`config.mk`:
```
export PLATFORM = ihp-sg13g2
export DESIGN_NAME = en_delay_line
export DESIGN_NICKNAME = d
export VERILOG_FILES = /design/src/rtl/en_delay_pkg.sv /design/src/rtl/en_dff_w.sv /design/src/rtl/en_delay_line.sv
export SDC_FILE = /design/constraint.sdc
export NUM_CORES = 1
export LEC_CHECK = 0
export ABC_AREA = 1
export BUFFER_PORTS_ARGS = -buffer_cell sg13g2_buf_2
export CAP_MARGIN = 40
export CORE_MARGIN = 25
export CORE_UTILIZATION = 40
export CTS_BUF_LIST = sg13g2_buf_16
export CTS_CLUSTER_DIAMETER = 30
export DETAILED_ROUTE_END_ITERATION = 6
export GPL_TIMING_DRIVEN = 1
export PLACE_DENSITY_LB_ADDON = 0.08
export RECOVER_POWER = 100
export SYNTH_ARGS = -nofsm -noshare
export SYNTH_HDL_FRONTEND = slang
export SYNTH_SLANG_ARGS = --single-unit
```
`constraint.sdc`:
```
create_clock -name clk -period 0.86 [get_ports clk]
set_clock_uncertainty 0.15 [all_clocks]
set_input_delay 0.086 -clock clk [delete_from_list [all_inputs] [get_ports clk]]
set_output_delay 0.086 -clock clk [all_outputs]
set_load 0.02 [all_outputs]
```
`src/rtl/en_delay_pkg.sv`:
```
`default_nettype none
// +----------------------------------------------------------------------------+
// | Module      : en_delay_pkg                                                 |
// | Description : Shared defaults and width helper for the enabled delay line. |
// | Revision    : 1.0 - initial release                                        |
// +----------------------------------------------------------------------------+
package en_delay_pkg;

    localparam int c_DEFAULT_WIDTH = 8;
    localparam int c_DEFAULT_DEPTH = 4;

    // Bits needed to hold every value 0..depth inclusive.
    function automatic int clog2_cnt(input int depth);
        int w;
        w = 0;
        while ((1 << w) < (depth + 1)) begin
            w = w + 1;
        end
        return (w < 1) ? 1 : w;
    endfunction

endpackage
`default_nettype wire

```
`src/rtl/en_dff_w.sv`:
```
`default_nettype none
// +----------------------------------------------------------------------------+
// | Module      : en_dff_w                                                     |
// | Description : WIDTH-bit register, sync reset, parallel load over enable.   |
// | Revision    : 1.0 - initial release                                        |
// +----------------------------------------------------------------------------+
module en_dff_w #(
    parameter int WIDTH = 8
) (
    input  logic             clk,
    input  logic             rst,
    input  logic             en,
    input  logic             load,
    input  logic [WIDTH-1:0] d,
    input  logic [WIDTH-1:0] load_value,
    output logic [WIDTH-1:0] q
);

    logic [WIDTH-1:0] r_q;

    always_ff @(posedge clk) begin
        if (rst) begin
            r_q <= '0;
        end else if (load) begin
            r_q <= load_value;
        end else if (en) begin
            r_q <= d;
        end
    end

    assign q = r_q;

endmodule
`default_nettype wire

```
`src/rtl/en_delay_line.sv`:
```
`default_nettype none
// +----------------------------------------------------------------------------+
// | Module      : en_delay_line                                                |
// | Description : WIDTH x DEPTH enabled delay line with valid chain and fill.  |
// | Revision    : 1.0 - initial release                                        |
// +----------------------------------------------------------------------------+
module en_delay_line
    import en_delay_pkg::*;
#(
    parameter int WIDTH = c_DEFAULT_WIDTH,
    parameter int DEPTH = c_DEFAULT_DEPTH,
    parameter int CNT_W = clog2_cnt(DEPTH)
) (
    input  logic                   clk,
    input  logic                   rst,
    input  logic                   en,
    input  logic [WIDTH-1:0]       d,
    input  logic                   load,
    input  logic [WIDTH*DEPTH-1:0] load_data,
    input  logic                   flush,
    output logic [WIDTH-1:0]       q,
    output logic                   q_valid,
    output logic [CNT_W-1:0]       fill_count,
    output logic                   full
);

    localparam logic [CNT_W-1:0] c_FULL_COUNT = CNT_W'(DEPTH);
    localparam logic [DEPTH-1:0] c_VLD_FIRST  = DEPTH'(1);
    localparam logic [DEPTH-1:0] c_VLD_ALL    = '1;

    logic [WIDTH-1:0] w_stage [DEPTH];
    logic [DEPTH-1:0] r_vld;
    logic [CNT_W-1:0] r_count;
    logic [DEPTH-1:0] w_vld_shift;

    // Flush only touches the valid bookkeeping, so the data stages see en unchanged.
    generate
        for (genvar i = 0; i < DEPTH; i++) begin : g_stage
            logic [WIDTH-1:0] w_stage_in;
            if (i == 0) begin : g_head
                assign w_stage_in = d;
            end else begin : g_tail
                assign w_stage_in = w_stage[i-1];
            end

            en_dff_w #(
                .WIDTH(WIDTH)
            ) u_stage (
                .clk       (clk),
                .rst       (rst),
                .en        (en),
                .load      (load),
                .d         (w_stage_in),
                .load_value(load_data[i*WIDTH +: WIDTH]),
                .q         (w_stage[i])
            );
        end
    endgenerate

    // Dropping the top bit of {vld,1} handles DEPTH=1 without a zero-width slice.
    assign w_vld_shift = DEPTH'({r_vld, 1'b1});

    always_ff @(posedge clk) begin
        if (rst) begin
            r_vld   <= '0;
            r_count <= '0;
        end else if (load) begin
            r_vld   <= c_VLD_ALL;
            r_count <= c_FULL_COUNT;
        end else if (flush) begin
            if (en) begin
                r_vld   <= c_VLD_FIRST;
                r_count <= CNT_W'(1);
            end else begin
                r_vld   <= '0;
                r_count <= '0;
            end
        end else if (en) begin
            r_vld <= w_vld_shift;
            if (r_count != c_FULL_COUNT) begin
                r_count <= r_count + CNT_W'(1);
            end
        end
    end

    assign q          = w_stage[DEPTH-1];
    assign q_valid    = r_vld[DEPTH-1];
    assign fill_count = r_count;
    assign full       = (r_count == c_FULL_COUNT);

endmodule
`default_nettype wire

```
Word-level counts from Yosys, hierarchy flattened
Cells that the tools add are included.
{"block": "word_totals", "elab_cells": 35, "inputBits": 45, "regBits": 39}
{"block": "op_classes", "addsub": 1, "muxes": 17, "n_eq_ne": 2, "reduce_logical": 8}
{"op": "2-to-1 mux 8 bit", "n": 8}
{"op": "2-to-1 mux 3 bit", "n": 4}
{"op": "2-to-1 mux 4 bit", "n": 3}
{"op": "nonzero test 2 bit", "n": 3}
{"op": "nonzero test 3 bit", "n": 2}
{"op": "AND reduction 2 bit", "n": 2}
{"op": "adder 3 x 1 -> 3 bit (second input constant)", "n": 1}
{"op": "== test 3 bit (second input constant)", "n": 1}
{"op": "inequality test 3 bit (second input constant)", "n": 1}
{"op": "2-to-1 mux 1 bit", "n": 2}
{"op": "OR reduction 2 bit", "n": 1}

Longest topological paths before layout
Gate-level depths: netlist of run 1.
{"block": "depth", "depth_word": 5, "depth_mapped": 7, "ltp_nobuf": 7}

Modules after synthesis
From an unflattened synthesis of run 1, not the netlist that was laid out.
{"block": "unflattened", "hier_cells": 298, "area_unflattened_um2": 4251.1}
{"module": "en_dff_w", "cells_each": 62, "seq_area_each_um2": 391.9, "area_per_inst_um2": 883.6, "n_inst": 4}
{"module": "en_delay_line", "cells_each": 50, "seq_area_each_um2": 342.9, "area_per_inst_um2": 716.7, "n_inst": 1}

Worst setup path after synthesis of run 1
Ideal clock, no wire load.
{"block": "synth_path", "kind": "flip-flop to flip-flop", "startpoint": "register r_count[1] (netlist: fill_count[1])", "endpoint": "register r_count[2] (netlist: fill_count[2])", "stages_incl_launch_ff": 8, "setup_time_ns": 0.120, "arrival_ns": 0.637, "period_less_slack_ns": 0.907, "setup_slack_ns": -0.047, "cell_sequence": "dfrbpq_1 > nor2_2 > nand2_1 > nand2_1 > nand2_2 > nor2b_1 > nor2_1 > nor2b_1"}
{"block": "synth_via", "elab_chain_len": 5}
{"item": "start, declared", "line_no": "en_delay_line.sv:33", "text": "logic [CNT_W-1:0] r_count;"}
{"item": "start signal, assigned", "line_no": "en_delay_line.sv:69", "text": "r_count <= c_FULL_COUNT;"}
{"item": "start signal, assigned", "line_no": "en_delay_line.sv:81", "text": "r_count <= r_count + CNT_W'(1);"}
{"item": "adder 3 x 1 -> 3 bit", "line_no": "en_delay_line.sv:81"}
{"item": "2-to-1 mux 3 bit", "line_no": "en_delay_line.sv:80", "text": "if (r_count != c_FULL_COUNT) begin"}
{"item": "2-to-1 mux 3 bit", "line_no": "en_delay_line.sv:78", "text": "end else if (en) begin"}
{"item": "2-to-1 mux 3 bit", "line_no": "en_delay_line.sv:70", "text": "end else if (flush) begin"}
{"item": "2-to-1 mux 3 bit", "line_no": "en_delay_line.sv:67", "text": "end else if (load) begin"}
Several ways; a longest one is shown, not always the timed one. The select of a mux whose other input is x is not followed.
A chain may end at the register's enable or synchronous reset.

Final worst setup path of run 1
Same ends and word-level chain as after synthesis.

==> flow_metrics.env, run 1 <==
export IMPL_power_density_nw_per_um2=1000
export IMPL_cts_root_buf="buf_16"
export IMPL_fin_ws_ns=-0.0325
export IMPL_num_rows=23
export IMPL_maxCapViolCount=0
export IMPL_hp_class="input pin to register"
export IMPL_grt_pass1_vias=1897
export IMPL_cts_clk_slew_worst_paths_ns=0.02
export IMPL_via_per_inst=5.03
export IMPL_synth_avg_cell_area_um2=17.7
export IMPL_grt_pass1_wl_mm=12.0
export IMPL_tap_cells=0
export IMPL_grt_max_degree=9
export IMPL_multi_input_area_um2=1200
export IMPL_critPathMaxFanout=4
export IMPL_max_freq_ghz=1.12
export IMPL_coreArea_um2=7970
export IMPL_wl_metal2_mm=4.23
export IMPL_cts_sinks=39
export IMPL_seqCellArea_um2=1910
export IMPL_syn_area_um2=3400
export IMPL_clock_latency_ns=0.16
export IMPL_die_y_um=142
export IMPL_fp_dieW_um=142
export IMPL_layout_nets=386
export IMPL_place_congestion=0.526
export IMPL_synth_top_cell_by_area="dfrbpq_1"
export IMPL_dp_hpwl_mm=5.81
export IMPL_die_area_um2=20200
export IMPL_yosysSeqAreaShare=0.562
export IMPL_dp_cells=302
export IMPL_crit_type="register to register"
export IMPL_dr_pass1_iters=4
export IMPL_num_vias=1737
export IMPL_cts_tree="done"
export IMPL_yosys_area_top_type_share=0.562
export IMPL_rrSetupSlack_ns=-0.03
export IMPL_drive_above_1_share=0.238
export IMPL_leakagePower_nw=211
export IMPL_end_kind="register"
export IMPL_drc=0
export IMPL_critical_path_startpoint_type="register"
export IMPL_cts_htree_levels=3
export IMPL_drv_slew=0
export IMPL_synth_common_cells="nand2_1, dfrbpq_1, a21oi_1, a22oi_1, buf_8"
export IMPL_fin_crit_ns=0.893
export IMPL_required_ns=0.75
export IMPL_postRouteAntennaNets=0
export IMPL_power_w=0.00521
export IMPL_n_antenna_cell=0
export IMPL_synthCells=192
export IMPL_violations="negative setup slack"
export IMPL_netlist_top_cells_area="dfrbpq_1, a22oi_1, nand2_1"
export IMPL_detail_route_iter0_violations=48
export IMPL_final_setup_tns_ns=-0.0828
export IMPL_cts_max_path_buffers=2
export IMPL_fin_cells=345
export IMPL_ir_drop_mv=9.84
export IMPL_start_util=0.426
export IMPL_antenna_found_initial=0
export IMPL_drv_fanout=0
export IMPL_routed_wl_metal3_mm=3.53
export IMPL_netlist_cell_type_count=19
export IMPL_relSlewSlack=0.940
export IMPL_status="finished with violations"
export IMPL_fin_crit_sh=1.04
export IMPL_port_buffers=57
export IMPL_ys_flop_type="dfrbpq_1"
export IMPL_grt_setup_unrepaired="yes"
export IMPL_cp_arrival_ns=0.78
export IMPL_gr_total_overflow=0
export IMPL_setup_viol=4
export IMPL_drt_wl_total_mm=7.77
export IMPL_whs_ns=0.00616
export IMPL_cts_made_buffers=9
export IMPL_metal4_wirelength_um=10
export IMPL_yosysWarnings=1
export IMPL_io_pins=58
export IMPL_fillCellCount=424
export IMPL_area_growth_pct=53.3
export IMPL_synth_most_common_cell="nand2_1"
export IMPL_synth_seq_cells=39
export IMPL_hold_violations=0
export IMPL_wl_per_cell_um=22.5
export IMPL_tightest_slew_ns=0.150
export IMPL_grtUsageTotal=0.0549
[cell usage in the layout, fill, tap and decap left out, drive strengths merged]
cell | netlist | final
dlygate4sd3 | 0 | 25
a221oi | 3 | 3
a21oi | 36 | 36
nor2b | 4 | 4
dfrbpq | 39 | 39
nand2 | 48 | 48
nand2b | 1 | 1
nand3 | 3 | 3
o21ai | 1 | 1
a22oi | 32 | 32
tiehi | 1 | 39
inv | 5 | 11
buf | 16 | 100
nor2 | 3 | 3
[report_power, final]
group | switching, W | internal (W)
clock | 0.000608 | 0.00154
sequential | 0.0000334 | 0.00258
combinational | 0.000206 | 0.000245
total | 0.000847 | 0.00436
[cell type report]
cell class / instances / share of cell area
Clock buffer: 9 / 0.0784
Inverter: 5 / 0.00592
Sequential cell: 39 / 0.367
Timing Repair Buffer: 116 / 0.258
Multi-Input combinational cell: 131 / 0.230
Tie cell: 39 / 0.0543
Clock inverter: 6 / 0.00627
[registers in the layout, indices dropped and copies added (netlist names)]
register and flops:
r_vld 4, g_stage.u_stage.q 32, fill_count 3
[path summary, 6_finish.rpt]
| check | endpoint | startpoint | depth (start not counted) |
|---|---|---|---|
| max | fill_count[2] | fill_count[1] | 8 |
| min | g_stage[0].u_stage.q[7] | d[7] | 3 |
| max reg2reg | fill_count[2] | fill_count[1] | 8 |
| min reg2reg | g_stage[3].u_stage.q[4] | g_stage[3].u_stage.q[4] | 2 |
[cells by family after synthesis]
| kind of cell | after synthesis | synth area share |
|---|---|---|
| flip-flops | 39 | 0.562 |
| buffers and inverters | 21 | 0.0871 |
| AO/OA/AOI/OAI | 72 | 0.214 |
| other | 1 | 0.00214 |
| AND/OR/NAND/NOR | 59 | 0.135 |
[worst max-delay path, cell delays in order, from the launching register on]
cell and delay, ns:
dfrbpq_2 0.19, nor2_2 0.07, nand2_2 0.05, buf_1 0.08, nand2_2 0.04, nand2_2 0.05
nor2b_1 0.06, nor2_1 0.04, nor2b_1 0.04
[per-layer routing]
layer | GRT usage | share of wire | vias up
Metal5 | 0 | 0 | -
Metal4 | 0 | 0.0013 | 0
Metal3 | 0.0897 | 0.45 | 5
Metal2 | 0.135 | 0.54 | 759
Metal1 | - | - | 973
[through the flow]
stage,setup WS [ns],utilization,instance area [um^2]
6_report,-0.0325,0.654,5210
5_1_grt,-0.127,0.654,5210
4_1_cts,-0.0255,0.651,5190
3_5_place_dp,-0.0529,0.542,4320
3_3_place_gp,-0.0204,0.542,4320
2_1_floorplan,0.00224,-,3680
[what timing repair did]
item / 4_1_cts / 5_1_grt
cloned: 0 / 0
gates resized for setup: 4 / 2
hold buffers: 24 / 2
setup buffers: 2 / 1
endpoints found under the hold margin: 20 / 2
setup endpoints to repair: 1 / 6
pin swaps: 3 / 3
No activity file was read; power rests on OpenSTA's default activity.
==> run 2: changes to the inputs <==
Settings changed: ABC_AREA 1 to unset.
Clock period 0.86 ns to 1.1 ns, I/O delays scaled along.
==> run 2 against run 1 <==
  * The flow now finishes without violations
  * Clock power fell by 24%
  * Cell count increased by 4.6%
  * Worst setup slack better by 0.11 ns
  * Synthesized area rose by 15%
  * Clock-buffer cell count unchanged
  * Via count increased by 2.7%
  * First-iteration DRC count rose by 81%
  * Utilization fell by 5.1 points
==> flow_metrics.env, run 2 <==
export IMPL_leakagePower_nw=272
export IMPL_tightest_slew_ns=0.160
export IMPL_ys_flop_type="dfrbpq_1"
export IMPL_antenna_found_initial=0
export IMPL_netlist_top_cells_area="dfrbpq_1, mux2_1, nand2_1"
export IMPL_num_vias=1784
export IMPL_cts_htree_levels=3
export IMPL_gr_total_overflow=0
export IMPL_drt_wl_total_mm=7.98
export IMPL_fp_dieW_um=149
export IMPL_start_util=0.421
export IMPL_cts_sinks=39
export IMPL_die_area_um2=22100
export IMPL_coreArea_um2=9250
export IMPL_yosysWarnings=1
export IMPL_final_setup_tns_ns=0
export IMPL_clock_latency_ns=0.16
export IMPL_setup_viol=0
export IMPL_drv_fanout=0
export IMPL_yosys_area_top_type_share=0.490
export IMPL_via_per_inst=4.94
export IMPL_cts_max_path_buffers=2
export IMPL_cts_made_buffers=9
export IMPL_drive_above_1_share=0.183
export IMPL_detail_route_iter0_violations=87
export IMPL_end_kind="register"
export IMPL_r2r_end="fill_count[2]"
export IMPL_synthCells=214
export IMPL_mostFrequentLayoutCells="nand2_1, buf_2, dfrbpq_1, tiehi, a21oi_1"
export IMPL_cts_root_buf="buf_16"
export IMPL_fin_util=0.602
export IMPL_grt_max_degree=9
export IMPL_hold_depth=3
export IMPL_cts_setup_buffers=0
export IMPL_fin_crit_ns=1.02
export IMPL_dr_pass1_iters=4
export IMPL_hold_violations=0
export IMPL_drv_slew=0
export IMPL_syn_area_um2=3900
export IMPL_hp_class="input pin to register"
export IMPL_cts_clk_slew_worst_paths_ns=0.02
export IMPL_cts_tree="done"
export IMPL_critPathMaxFanout=8
export IMPL_port_buffers=57
export IMPL_postRouteAntennaNets=0
export IMPL_synth_most_common_cell="nand2_1"
export IMPL_cp_arrival_ns=0.90
export IMPL_num_rows=25
export IMPL_n_antenna_cell=0
export IMPL_status="completed"
export IMPL_synth_top_cell_by_area="dfrbpq_1"
export IMPL_netlist_cell_type_count=22
export IMPL_reg2reg_depth=3
export IMPL_dp_cells=317
export IMPL_crit_type="input pin to register"
export IMPL_drc=0
export IMPL_tap_cells=0
export IMPL_worstHoldStart="load"
export IMPL_fin_crit_sh=0.929
export IMPL_die_y_um=149
export IMPL_io_pins=58
export IMPL_power_w=0.00409
export IMPL_grt_pass1_wl_mm=12.6
export IMPL_fillCellCount=502
export IMPL_grtUsageTotal=0.0521
export IMPL_rrSetupSlack_ns=0.23
export IMPL_critical_path_startpoint_type="input pin"
export IMPL_synth_seq_cells=39
export IMPL_whs_endpoint="g_stage[2].u_stage.q[3]"
export IMPL_maxCapViolCount=0
export IMPL_yosysSeqAreaShare=0.490
export IMPL_place_congestion=0.503
export IMPL_max_freq_ghz=0.979
export IMPL_wl_per_cell_um=22.1
export IMPL_layout_commonest_cell="nand2_1"
export IMPL_ir_drop_mv=10.5
export IMPL_relSlewSlack=0.936
export IMPL_power_density_nw_per_um2=734
export IMPL_fin_cells=361
export IMPL_area_growth_pct=43.0
export IMPL_synth_common_cells="nand2_1, dfrbpq_1, a21oi_1, mux2_1, nor2_1"
export IMPL_largest_reg_flops=32
export IMPL_grt_pass1_vias=1966
export IMPL_dp_hpwl_mm=6.22
export IMPL_grt_setup_unrepaired="no"
export IMPL_r2r_start="fill_count[0]"
export IMPL_layout_nets=407
export IMPL_required_ns=0.98
export IMPL_synth_avg_cell_area_um2=18.2
[run 2: per-stage QoR]
| stage | hold WS (ns) | worst slack, ns | area, um^2 |
|---|---|---|---|
| 3_3_place_gp | 0.133 | 0.0857 | 4630 |
| 5_1_grt | 0.0572 | 0.0204 | 5570 |
| 4_1_cts | 0.0425 | 0.0392 | 5600 |
| 6_report | 0.0493 | 0.0785 | 5570 |
| 3_5_place_dp | 0.136 | 0.0919 | 4630 |
| 2_1_floorplan | 0.0214 | 0.217 | 4170 |
[run 2: routing by layer]
layer,wire (um),vias to the layer above,share of wire,global-route usage
Metal1,-,1009,-,-
Metal2,4420,754,0.55,0.135
Metal3,3450,18,0.43,0.0798
Metal4,100,3,0.013,0
Metal5,7,-,0.00088,0
[run 2: report_power, final]
group	switching, W	internal [W]	total (W)
Sequential	0.0000287	0.00201	0.00204
Combinational	0.000166	0.000238	0.000403
Clock	0.000455	0.00119	0.00164
Total	0.000649	0.00344	0.00409
[run 2: repair_timing]
action / CTS / global route
setup endpoints to repair: 0 / 3
hold endpoints to repair: 34 / 0
gates resized for setup: 0 / 1
hold buffers: 34 / 0
[run 2: cells by family after synthesis]
family                    count (synthesis)  synth area share
DFF                                      39             0.490
and+or+nand+nor                          79             0.153
muxes                                    35             0.163
xor gates and xnor gates                  1           0.00372
other                                     1           0.00186
AOI/OAI and AO/OA                        39            0.0936
buffers and inverters                    20            0.0950
[run 2: worst max path at each step]
| stage | start | endpoint | slack [ns] | cells after the start |
|---|---|---|---|---|
| after CTS | rst | g_stage[3].u_stage.q[2] | 0.04 | 5 |
| after floorplan | fill_count[0] | fill_count[2] | 0.22 | 3 |
| final | rst | g_stage[3].u_stage.q[2] | 0.08 | 5 |
| after detailed placement | en | g_stage[2].u_stage.q[6] | 0.09 | 5 |
| after global routing | rst | g_stage[3].u_stage.q[2] | 0.02 | 5 |
| after global placement | en | g_stage[2].u_stage.q[6] | 0.09 | 5 |
[run 2: layout make-up]
type                       count  area (um^2)  share of cell area
sequential                    39         1910               0.343
multi-input combinational    154         1610               0.289
timing repair buffer         116         1340               0.240
clock buffer                   9          408              0.0733
tie                           39          283              0.0508
inverter                       3         18.1             0.00326
clock inverter                 1         5.44            0.000977
[run 2: worst max-delay path: stages]
cell           delay, ns
dlygate4sd3_1       0.36
buf_2               0.13
buf_2               0.12
buf_2               0.11
a21oi_1             0.07
